[config.mk]
export PLATFORM = ihp-sg13g2
export DESIGN_NAME = bitonic_frame_loader
export DESIGN_NICKNAME = d
export VERILOG_FILES = /design/src/rtl/bitonic_pkg.sv /design/src/rtl/frame_bank.sv /design/src/rtl/bitonic_frame_loader.sv
export SDC_FILE = /design/constraint.sdc
export NUM_CORES = 1
export LEC_CHECK = 0
export ABC_AREA = 1
export BUFFER_PORTS_ARGS = -buffer_cell sg13g2_buf_2
export CAP_MARGIN = 10
export CORE_ASPECT_RATIO = 1.75
export CORE_UTILIZATION = 45
export CTS_BUF_LIST = sg13g2_buf_2
export CTS_CLUSTER_SIZE = 6
export DETAILED_ROUTE_END_ITERATION = 8
export GPL_TIMING_DRIVEN = 0
export PLACE_DENSITY_LB_ADDON = 0.3
export SLEW_MARGIN = 10
export SYNTH_ARGS = -nofsm -noshare
export SYNTH_HDL_FRONTEND = slang
export SYNTH_SLANG_ARGS = --single-unit
[constraint.sdc]
create_clock -name clk -period 1.65 [get_ports clk]
set_input_delay 0.2475 -clock clk [delete_from_list [all_inputs] [get_ports clk]]
set_output_delay 0.2475 -clock clk [all_outputs]
set_load 0.03 [all_outputs]
[src/rtl/bitonic_pkg.sv]
// Shared definitions for the bitonic sorter: key width, lane count, pad key.
package bitonic_pkg;

  localparam int unsigned KEY_WIDTH     = 32;
  localparam int unsigned DEFAULT_LANES = 8;

  // Maximum key; padded lanes sort to the end of an ascending sort.
  localparam logic [KEY_WIDTH-1:0] PAD_KEY = '1;

  typedef logic [KEY_WIDTH-1:0] key_t;
  typedef logic [$clog2(DEFAULT_LANES)-1:0] lane_idx_t;

  // Bits needed to address one lane of a frame (at least 1).
  function automatic int unsigned lane_idx_width(input int unsigned lanes);
    return (lanes > 1) ? $clog2(lanes) : 1;
  endfunction

endpackage

[src/rtl/frame_bank.sv]
// One frame buffer: LANES key registers plus a count and a valid flag.
module frame_bank
  import bitonic_pkg::*;
#(
  parameter int unsigned WIDTH = KEY_WIDTH,
  parameter int unsigned LANES = DEFAULT_LANES,
  parameter logic [WIDTH-1:0] PAD_VALUE = {WIDTH{1'b1}},
  localparam int unsigned IDX_W = lane_idx_width(LANES),
  localparam int unsigned CNT_W = $clog2(LANES + 1)
) (
  input  logic                   clk,
  input  logic                   rst,
  input  logic                   wr_en,
  input  logic [IDX_W-1:0]       wr_idx,
  input  logic [WIDTH-1:0]       wr_data,
  input  logic                   close,
  input  logic [CNT_W-1:0]       close_count,
  input  logic                   clear,
  output logic [LANES*WIDTH-1:0] frame,
  output logic [CNT_W-1:0]       count,
  output logic                   valid
);

  // Lane storage: reset/clear refill with pad, otherwise write the addressed lane.
  always_ff @(posedge clk) begin
    if (rst || clear) begin
      frame <= {LANES{PAD_VALUE}};
    end else if (wr_en) begin
      for (int unsigned k = 0; k < LANES; k++) begin
        if (wr_idx == IDX_W'(k)) frame[k*WIDTH +: WIDTH] <= wr_data;
      end
    end
  end

  // Frame status: close publishes the frame, clear releases the bank.
  always_ff @(posedge clk) begin
    if (rst || clear) begin
      count <= '0;
      valid <= 1'b0;
    end else if (close) begin
      count <= close_count;
      valid <= 1'b1;
    end
  end

endmodule

[src/rtl/bitonic_frame_loader.sv]
// Packs a serial key stream into padded LANES-wide frames, ping-pong buffered.
module bitonic_frame_loader
  import bitonic_pkg::*;
#(
  parameter int unsigned WIDTH = KEY_WIDTH,
  parameter int unsigned LANES = DEFAULT_LANES,
  parameter logic [WIDTH-1:0] PAD_VALUE = {WIDTH{1'b1}}
) (
  input  logic                         clk,
  input  logic                         rst,
  input  logic [WIDTH-1:0]             in_data,
  input  logic                         in_valid,
  input  logic                         in_last,
  output logic                         in_ready,
  output logic [LANES*WIDTH-1:0]       out_frame,
  output logic [$clog2(LANES+1)-1:0]   out_count,
  output logic                         out_valid,
  input  logic                         out_ready
);

  localparam int unsigned IDX_W = lane_idx_width(LANES);
  localparam int unsigned CNT_W = $clog2(LANES + 1);

  logic [IDX_W-1:0]       idx;
  logic                   wr_bank;
  logic                   rd_bank;
  logic [1:0]             bank_valid;
  logic [LANES*WIDTH-1:0] bank_frame [2];
  logic [CNT_W-1:0]       bank_count [2];
  logic                   accept;
  logic                   close;
  logic                   drain;
  logic [CNT_W-1:0]       close_count;

  // Handshake decode; every output is a mux of bank registers only.
  assign in_ready    = !bank_valid[wr_bank];
  assign out_valid   = bank_valid[rd_bank];
  assign out_frame   = bank_frame[rd_bank];
  assign out_count   = bank_count[rd_bank];
  assign accept      = in_valid && in_ready;
  assign close       = accept && ((idx == IDX_W'(LANES - 1)) || in_last);
  assign drain       = out_valid && out_ready;
  assign close_count = CNT_W'(idx) + CNT_W'(1);

  // Two banks; fill and drain always address different banks when both act.
  for (genvar b = 0; b < 2; b++) begin : g_bank
    frame_bank #(
      .WIDTH     (WIDTH),
      .LANES     (LANES),
      .PAD_VALUE (PAD_VALUE)
    ) u_bank (
      .clk         (clk),
      .rst         (rst),
      .wr_en       (accept && (wr_bank == 1'(b))),
      .wr_idx      (idx),
      .wr_data     (in_data),
      .close       (close && (wr_bank == 1'(b))),
      .close_count (close_count),
      .clear       (drain && (rd_bank == 1'(b))),
      .frame       (bank_frame[b]),
      .count       (bank_count[b]),
      .valid       (bank_valid[b])
    );
  end

  // Lane index and bank pointers.
  always_ff @(posedge clk) begin
    if (rst) begin
      idx     <= '0;
      wr_bank <= 1'b0;
      rd_bank <= 1'b0;
    end else begin
      if (accept) idx <= close ? '0 : idx + IDX_W'(1);
      if (close)  wr_bank <= !wr_bank;
      if (drain)  rd_bank <= !rd_bank;
    end
  end

endmodule

==> results of run 1 <==
-- final cells by class --
cell class / instances / area share, %
plain buffers: 311 / 8.24
clock buffers: 177 / 2.47
clock inverters: 45 / 0.390
inverters: 28 / 0.379
multi-input cells: 1886 / 28.2
flip-flops and latches: 527 / 39.7
tie cells: 527 / 5.88
repair buffers: 605 / 14.8
-- final timing paths --
check,from,cells after the start,to
worst min register to register,g_bank[1].u_bank.count[0]$_SDFFE_PP0P_,2,g_bank[1].u_bank.count[0]$_SDFFE_PP0P_
worst max register to register,rd_bank$_SDFFE_PP0P_,11,g_bank[1].u_bank.frame[183]$_SDFFE_PP1P_
worst min-delay path,rst,5,idx[1]$_SDFFE_PP0P_
worst max-delay path,rd_bank$_SDFFE_PP0P_,7,out_count[0]
-- metal layers --
metal / GRT usage [%] / up-vias
Metal3: 20.2 / 1171
Metal2: 36.6 / 11400
Metal4: 2.13 / 28
Metal5: 0 / -
Metal1: - / 11800
-- kinds of logic after synthesis --
kind of cell	after synthesis	synth area share, %
and+or+nand+nor	1609	27.2
DFF	527	52.8
buffers and inverters	344	9.99
muxes	257	9.54
AOI/OAI and AO/OA	18	0.334
xor gates and xnor gates	2	0.0594
other	1	0.0149
-- where the power goes --
part	internal [uW]	total [uW]	switching (uW)
Sequential	16000	16100	134
Combinational	1770	3990	2220
Clock	2200	5630	3430
Total	20000	25700	5780
-- repair_timing --
item                                    CTS  global route
endpoints found under the setup margin  684           544
gates resized for setup                 593           168
hold buffers                             24            16
setup buffers                            23            26
endpoints found under the hold margin    58            70
pin swaps                                 5             2
-- registers in the layout (all words and copies together), names as in the netlist --
| signal | cells |
|---|---|
| g_bank.u_bank.count | 8 |
| g_bank.u_bank.frame | 512 |
| g_bank.u_bank.valid | 2 |
| idx | 3 |
| rd_bank | 1 |
| wr_bank | 1 |
-- cells in the final DEF, fill, tap and decap left out, drive strengths merged --
cell type / count
dlygate4sd3: 40
a21oi: 11
o21ai: 7
nand2: 750
dfrbpq: 527
nor3: 3
tiehi: 527
inv: 73
buf: 1053
xnor2: 2
mux2: 257
nand3: 837
nor2: 19
-- stage by stage --
stage,TNS (ps),setup WS (ps),power (uW),hold slack [ps]
4_1_cts,-49570,-266,25300,0.157
6_report,-28460,-221,25700,217
2_1_floorplan,0,602,18300,266
3_5_place_dp,-196280,-863,19600,283
5_1_grt,-87790,-433,26500,109
3_3_place_gp,0,42.0,19300,279
-- worst min-delay path, cell delays in order --
cell           delay (ps)
dlygate4sd3_1         350
buf_2                  90
inv_2                  60
o21ai_1                50
nor2_1                 30
==> impl_metrics.toml, run 1 <==
[clocking]
cts_tree = "built"
cts.path.max_buffers = 4
clk_pin_slew_ps = 70
cts_root_buf = "buf_2"
cts_num_sinks = 527
cts-htree-levels = 5
numCtsBuffers = 162
insertion_delay_ps = 660

[critical_path]
cp_top_family = "buffers and inverters"
slowest_stage = "dfrbpq_2"
required_ps = 1400
crit_chain = "buf_16 -> buf_16 -> buf_16 -> buf_16 -> buf_16 -> o21ai_1 -> buf_2"
critPathMaxStageDelay_ps = 220
reg2reg_setup_slack_ps = 60
path_common_cell = "buf_16"
critPathMaxFanout = 8
crit_path_start_kind = "flip-flop"
path_buf_inv = 6
worstSetupPathType = "flip-flop to output port"
critPathArrivalTime_ps = 1620
crit_path_end_kind = "output port"

[layout]
nFillCells = 5470
drive_above_1_share_pct = 22.9
ff_latch_area_um2 = 25800
num-nets-final = 4085
num_antenna_cells = 0
post-route-util_pct = 60.8
multi_input_area_um2 = 18400
finalInstanceArea_um2 = 65100
area_growth_pct = 33.2
stdcell_count = 4106

[hold_path]
hold_path_class = "input pin to flip-flop"

[outcome]
status = "finished with violations"
violations = "max-fanout violations, negative setup slack"

[placement]
dpl-instance-area_um2 = 56900
place.gp.congestion = 0.526
port_buffers = 266
dp.cells = 3800
hpwl_mm = 115

[detailed_routing]
wl_metal3_mm = 59.5
wl_mm = 149
drc_errors = 0
ant_nets = 0
dr.pass1.iters = 5
routedWlPerCell_um = 36.4
wl_metal2_mm = 76.1
wl_metal4_mm = 13.7
viasPerCell = 5.95
top_layer = "Metal5"
vias = 24400
drt_iter0_drc = 2106

[run]
cap_violations = 0

[floorplanning]
dieArea_um2 = 134000
dieHeight_um = 471
rows = 114
io-pin-count = 299
core_area_um2 = 107000
die_w_um = 284
nWellTaps = 0
start_util_pct = 45.6

[synth]
synth-main-ff-cell = "dfrbpq_1"
synth_seq_cells = 527
yosysTopAreaCell = "dfrbpq_1"
synth_area_per_cell_um2 = 17.7
yosysWarnings = 1
ys_seq_area_share_pct = 52.8
synthCells = 2758
synth_common_cells = "837 x nand3_1, 730 x nand2_1, 527 x dfrbpq_1"
synth_top_cell_area_share_pct = 52.8
synth_area_leaders = "dfrbpq_1 53%, nand3_1 16%, nand2_1 11%"
syn-cell-area_um2 = 48900
synth_most_common_cell = "nand3_1"
ys_types = 22

[timing]
fmaxAchievable_ghz = 0.534
final_max_slew_viol_count = 0
setup_slack_ps = -221
slew_headroom_pct = 78.1
worstMarginPinSlew_ps = 550
setup_viol = 258
drv_fanout = 1
finalHoldViolCount = 0
final.min_clock_period_ps = 1870
rsz0062_at_grt = "yes"
finalCritPeriodShare_pct = 113
fin_worst_skew_ps = 33.0

[grt]
grt_pass1_vias = 23600
grt_max_degree = 17
gr-total-overflow = 0
antenna_found_initial = 2
grtUsageTotal_pct = 14.3
grt_pass1_wl_mm = 206

[power]
max-vdd-ir-drop_v = 0.00932
p_leak_uw = 3.15
powerDensity_nw_per_um2 = 395
No activity file was read; power rests on OpenSTA's default activity.
==> run 2: changes to the inputs <==
--- a/config.mk
+++ b/config.mk
@@ -15,7 +15,9 @@
 export DETAILED_ROUTE_END_ITERATION = 8
 export GPL_TIMING_DRIVEN = 0
 export PLACE_DENSITY_LB_ADDON = 0.3
+export RECOVER_POWER = 100
 export SLEW_MARGIN = 10
 export SYNTH_ARGS = -nofsm -noshare
 export SYNTH_HDL_FRONTEND = slang
+export SYNTH_HIERARCHICAL = 1
 export SYNTH_SLANG_ARGS = --single-unit
==> impl_metrics.toml, run 2 <==
[clocking]
cts-htree-levels = 4
insertion_delay_ps = 630
numCtsBuffers = 129
cts_num_sinks = 527
cts_root_buf = "buf_2"
clk_pin_slew_ps = 70
cts.path.max_buffers = 3
cts_tree = "built"

[critical_path]
crit_path_start_kind = "flip-flop"
required_ps = 2120
worstSetupPathType = "flip-flop to flip-flop"
crit_chain = "buf_1 -> buf_1 -> inv_1 -> nor2_2 -> buf_8 -> nand2_1 -> buf_8 -> buf_1 -> nand2_2 -> nand3_1"
critPathArrivalTime_ps = 2410
slowest_stage = "nand2_1"
critPathMaxStageDelay_ps = 340
cp-startpoint = "idx[0]$_SDFFE_PP0P_"
critPathMaxFanout = 8
path_common_cell = "buf_1"
crit_path_end_kind = "flip-flop"
reg2reg_setup_slack_ps = -290
rr_startpoint = "idx[0]$_SDFFE_PP0P_"

[timing]
fmaxAchievable_ghz = 0.516
setup-tns-final_ps = -86420
setup_viol = 649
rsz0062_at_grt = "yes"
finalHoldViolCount = 0
finalCritPeriodShare_pct = 117
worstMarginPinSlew_ps = 409
fin_worst_skew_ps = 27.6
slew_headroom_pct = 83.7
final.min_clock_period_ps = 1940
drv_fanout = 1
setup_slack_ps = -287
final_max_slew_viol_count = 0

[power]
powerDensity_nw_per_um2 = 386
power_uw = 24700
max-vdd-ir-drop_v = 0.0119
p_leak_uw = 3.27

[detailed_routing]
dr.pass1.iters = 5
wl_mm = 152
drt_iter0_drc = 2145
routedWlPerCell_um = 37.8
ant_nets = 0
viasPerCell = 6.13
drc_errors = 0
vias = 24600

[run]
cap_violations = 0

[placement]
place.gp.congestion = 0.510
dpl-instance-area_um2 = 57000
port_buffers = 266
hpwl_mm = 117

[outcome]
violations = "max-fanout violations, negative setup slack"
status = "finished with violations"

[layout]
drive_above_1_share_pct = 27.4
layout_common_cells = "707 x nand3_1, 608 x nand2_1, 527 x tiehi, 526 x dfrbpq_1, 329 x buf_2"
reg_top3 = "g_bank.u_bank/frame (512), g_bank.u_bank/count (8), idx (3)"
num_antenna_cells = 0
num-nets-final = 4003
regMostFlops = "g_bank.u_bank/frame"
area_growth_pct = 30.0
post-route-util_pct = 58.9
largest_reg_flops = 512
finalInstanceArea_um2 = 63900
mostFrequentLayoutCell = "nand3_1"

[grt]
grt_pass1_vias = 23300
gr-total-overflow = 0
grt_max_degree = 17
grt_pass1_wl_mm = 208
antenna_found_initial = 0
grtUsageTotal_pct = 14.4

[synth]
ys_seq_area_share_pct = 52.5
synth_area_per_cell_um2 = 17.9
yosysWarnings = 5
synth_area_leaders = "dfrbpq_1 52%, nand3_1 13%, mux2_1 9.6%"
synth_common_cells = "707 x nand3_1, 598 x nand2_1, 527 x dfrbpq_1"
synth-main-ff-cell = "dfrbpq_1"
synth_top_cell_area_share_pct = 52.5
yosysTopAreaCell = "dfrbpq_1"
synthCells = 2742
synth_most_common_cell = "nand3_1"
ys_types = 26
syn-cell-area_um2 = 49200
synth_seq_cells = 527

[floorplanning]
die_w_um = 285
dieArea_um2 = 135000
dieHeight_um = 472
rows = 115
core_area_um2 = 109000
io-pin-count = 299
nWellTaps = 0
start_util_pct = 45.3

[hold_path]
hold_path_class = "input pin to flip-flop"
min_from = "out_ready"
run 2: cell count changes in the layout (fill, tap and decap cells not counted), sizes merged, moves of 2 or more:
cell,before,now
buf,1053,943
o21ai,7,11
inv,73,85
a21oi,11,77
nand2,750,800
nor3,3,1
mux2,257,260
nor2b,0,2
nand3,837,707
nor2,19,26
run 2: where the power goes:
part | switching, uW | total (uW) | internal, uW
logic | 2190 | 3780 | 1580
clock network | 3250 | 4870 | 1620
registers | 121 | 16000 | 15900
run 2: area by class of cell:
class                   instances  area (um^2)
tie cells                     527         3820
repair buffers                575         9510
inverters                      40          265
multi-input cells            1888        19000
clock buffers                 129         1170
flip-flops and latches        527        25800
fillers                      5797        44600
plain buffers                 278         4130
clock inverters                45          263
run 2: timing repair:
action                                  CTS  global route
setup buffers                            41            13
endpoints found under the setup margin  682           631
hold buffers                             38             1
resized for setup                       665            48
pin swaps                                 4             0
hold endpoints to repair                426             8
run 2: final timing paths:
check                                                  end  depth (start not counted)
setup reg to reg  g_bank[0].u_bank/frame[186]$_SDFFE_PP1P_                         10
hold / removal     g_bank[0].u_bank/frame[14]$_SDFFE_PP1P_                          7
hold reg to reg   g_bank[0].u_bank/frame[236]$_SDFFE_PP1P_                          2
setup / recovery  g_bank[0].u_bank/frame[186]$_SDFFE_PP1P_                         10
run 2: logic make-up (layout without fill, tap and decap cells):
| family | after synthesis | after routing | share of synthesized area (%) |
|---|---|---|---|
| flip-flops | 527 | 527 | 52.5 |
| XOR/XNOR | 2 | 2 | 0.0590 |
| other | 3 | 527 | 0.0443 |
| AND/OR/NAND/NOR | 1537 | 1537 | 26.9 |
| buffers and inverters | 324 | 1067 | 9.25 |
| AO/OA/AOI/OAI | 89 | 89 | 1.65 |
| multiplexers | 260 | 260 | 9.59 |
run 2: stage by stage:
stage / worst slack [ps] / hold WS, ps / instances
after global placement: 173 / 280 / 3532
after floorplan: 557 / 270 / 3266
after detailed placement: -1080 / 283 / 3750
after CTS: -324 / 23.1 / 4001
after global routing: -444 / 136 / 4009
final: -287 / 233 / 4009
run 2: routing by layer:
layer	wire (um)	GRT usage [%]	vias to the layer above
Metal1	-	-	11500
Metal2	78600	37.9	11800
Metal3	59000	19.9	1291
Metal4	13800	1.86	14
Metal5	157	0	-
run 2: worst max-delay path: cells and delay by family (launching register included):
family	cells	cell delay, ps
buf+inv	6	1070
flops	1	180
simple gates	4	550
==> run 3: changes to the inputs <==
--- a/config.mk
+++ b/config.mk
@@ -5,7 +5,6 @@
 export SDC_FILE = /design/constraint.sdc
 export NUM_CORES = 1
 export LEC_CHECK = 0
-export ABC_AREA = 1
 export BUFFER_PORTS_ARGS = -buffer_cell sg13g2_buf_2
 export CAP_MARGIN = 10
 export CORE_ASPECT_RATIO = 1.75
==> impl_metrics.toml, run 3 <==
[power]
max-vdd-ir-drop_v = 0.00554
p_leak_uw = 3.25
powerDensity_nw_per_um2 = 362
power_uw = 23600

[synth]
yosysWarnings = 5
synth-main-ff-cell = "dfrbpq_1"
synth_area_per_cell_um2 = 21.6
synthCells = 2273
synth_area_leaders = "dfrbpq_1 53%, mux2_1 26%, nand2b_1 9.6%"
synth_seq_cells = 527
synth_common_cells = "708 x mux2_1, 527 x dfrbpq_1, 521 x nand2b_1"
synth_most_common_cell = "mux2_1"
syn-cell-area_um2 = 49000
ys_seq_area_share_pct = 52.6
ys_types = 28
yosysTopAreaCell = "dfrbpq_1"
synth_top_cell_area_share_pct = 52.6

[placement]
hpwl_mm = 107
place.gp.congestion = 0.524
port_buffers = 298

[critical_path]
critPathMaxFanout = 8
r2r.worst_path.cells = 7
worstSetupPathType = "flip-flop to flip-flop"
critPathArrivalTime_ps = 2360
required_ps = 2120
crit_path_start_kind = "flip-flop"
crit_path_end_kind = "flip-flop"

[layout]
num_antenna_cells = 0
drive_above_1_share_pct = 26.4
nFillCells = 5421
regMostFlops = "g_bank.u_bank/frame"
area_growth_pct = 33.2
num-nets-final = 3547
reg_top3 = "g_bank.u_bank/frame (512), g_bank.u_bank/count (8), idx (3)"
largest_reg_flops = 512
layout_common_cells = "595 x mux2_1, 527 x tiehi, 526 x dfrbpq_1, 519 x nand2b_1, 351 x buf_2"
mostFrequentLayoutCell = "mux2_1"

[grt]
grt_max_degree = 17
antenna_found_initial = 1
grtUsageTotal_pct = 13.1
gr-total-overflow = 0
grt_pass1_wl_mm = 191
grt_pass1_vias = 21600

[detailed_routing]
wl_metal2_mm = 74.1
top_layer = "Metal5"
ant_nets = 0
drc_errors = 0
routedWlPerCell_um = 38.7
vias = 21000
wl_metal4_mm = 6.85
viasPerCell = 5.90
wl_mm = 138
wl_metal3_mm = 56.8
drt_iter0_drc = 1428
dr.pass1.iters = 5

[timing]
fmaxAchievable_ghz = 0.531
finalCritPeriodShare_pct = 114
worstMarginPinSlew_ps = 371
setup_viol = 635
rsz0062_at_grt = "yes"
final_max_slew_viol_count = 0
fin_worst_skew_ps = 49.0
finalHoldViolCount = 0
hold_slack_ps = 141
setup-tns-final_ps = -42430
final.min_clock_period_ps = 1880
drv_fanout = 1
setup_slack_ps = -232
slew_headroom_pct = 85.2

[clocking]
cts-htree-levels = 5
cts_num_sinks = 527
numCtsBuffers = 165
cts_root_buf = "buf_2"
cts_tree = "built"
cts.path.max_buffers = 4
clk_pin_slew_ps = 60
insertion_delay_ps = 610

[floorplanning]
dieHeight_um = 472
io-pin-count = 299
nWellTaps = 0
die_w_um = 285
rows = 115
start_util_pct = 45.3
core_area_um2 = 108000
dieArea_um2 = 134000

[outcome]
violations = "max-fanout violations, negative setup slack"
status = "finished with violations"

[run]
cap_violations = 0

[hold_path]
hold_path_class = "input pin to flip-flop"
whs_path_depth = 6
run 3: what timing repair did:
item | in CTS | in global routing
pin swaps | 3 | 5
endpoints found under the hold margin | 69 | 0
gates resized for setup | 675 | 177
hold buffers | 36 | 0
setup buffers | 26 | 30
setup endpoints to repair | 732 | 700
run 3: area by class of cell:
type	count	area [um^2]	area share, %
multi-input combinational	1497	20100	30.8
timing repair buffer	552	9680	14.8
inverter	8	43.5	0.0667
clock buffer	177	1610	2.46
clock inverter	44	247	0.378
sequential	527	25800	39.5
buffer	232	3940	6.04
tie	527	3820	5.86
run 3: logic make-up (layout without fill, tap and decap cells):
logic type | after synthesis | after routing | synth area share, %
simple gates | 703 | 703 | 12.8
xor+xnor | 2 | 2 | 0.0592
compound gates | 83 | 83 | 1.54
flops | 527 | 527 | 52.6
mux | 709 | 709 | 26.2
buf+inv | 246 | 1013 | 6.65
other cells | 3 | 527 | 0.0444
run 3: worst max-delay path, cell delays in order (launching register included):
cell and delay, ps:
dfrbpq_1 230, nor3_1 290, nor2b_1 300, and2_1 140
buf_1 240, buf_8 160, buf_2 190, mux2_1 200
run 3: metal layers:
metal   vias to the layer above  track usage [%]
Metal5                        -           0.0386
Metal2                    10300             33.7
Metal4                       13            0.762
Metal3                      698             19.3
Metal1                    10000                -
run 3: path summary, 6_finish.rpt:
path / from / endpoint / slack, ps
max: wr_bank$_SDFFE_PP0P_ / g_bank[0].u_bank/frame[26]$_SDFFE_PP1P_ / -230
min: in_valid / idx[0]$_SDFFE_PP0P_ / 140
max reg2reg: wr_bank$_SDFFE_PP0P_ / g_bank[0].u_bank/frame[26]$_SDFFE_PP1P_ / -230
min reg2reg: g_bank[0].u_bank/count[2]$_SDFFE_PP0P_ / g_bank[0].u_bank/count[2]$_SDFFE_PP0P_ / 310
run 3: report_power, final:
| part | internal [uW] | switching, uW | total (uW) |
|---|---|---|---|
| sequential | 15600 | 41.6 | 15600 |
| combinational | 1200 | 1270 | 2470 |
| clock | 2200 | 3360 | 5560 |
run 3: per-stage QoR:
| stage | setup slack [ps] | util, % | cells | area (um^2) |
|---|---|---|---|---|
| 2_1_floorplan | 365 | - | 2797 | 52800 |
| 3_3_place_gp | 23.3 | 51.3 | 3095 | 55500 |
| 3_5_place_dp | -1010 | 52.4 | 3258 | 56700 |
| 4_1_cts | -228 | 59.0 | 3540 | 63900 |
| 5_1_grt | -355 | 60.3 | 3564 | 65300 |
| 6_report | -232 | 60.3 | 3564 | 65300 |
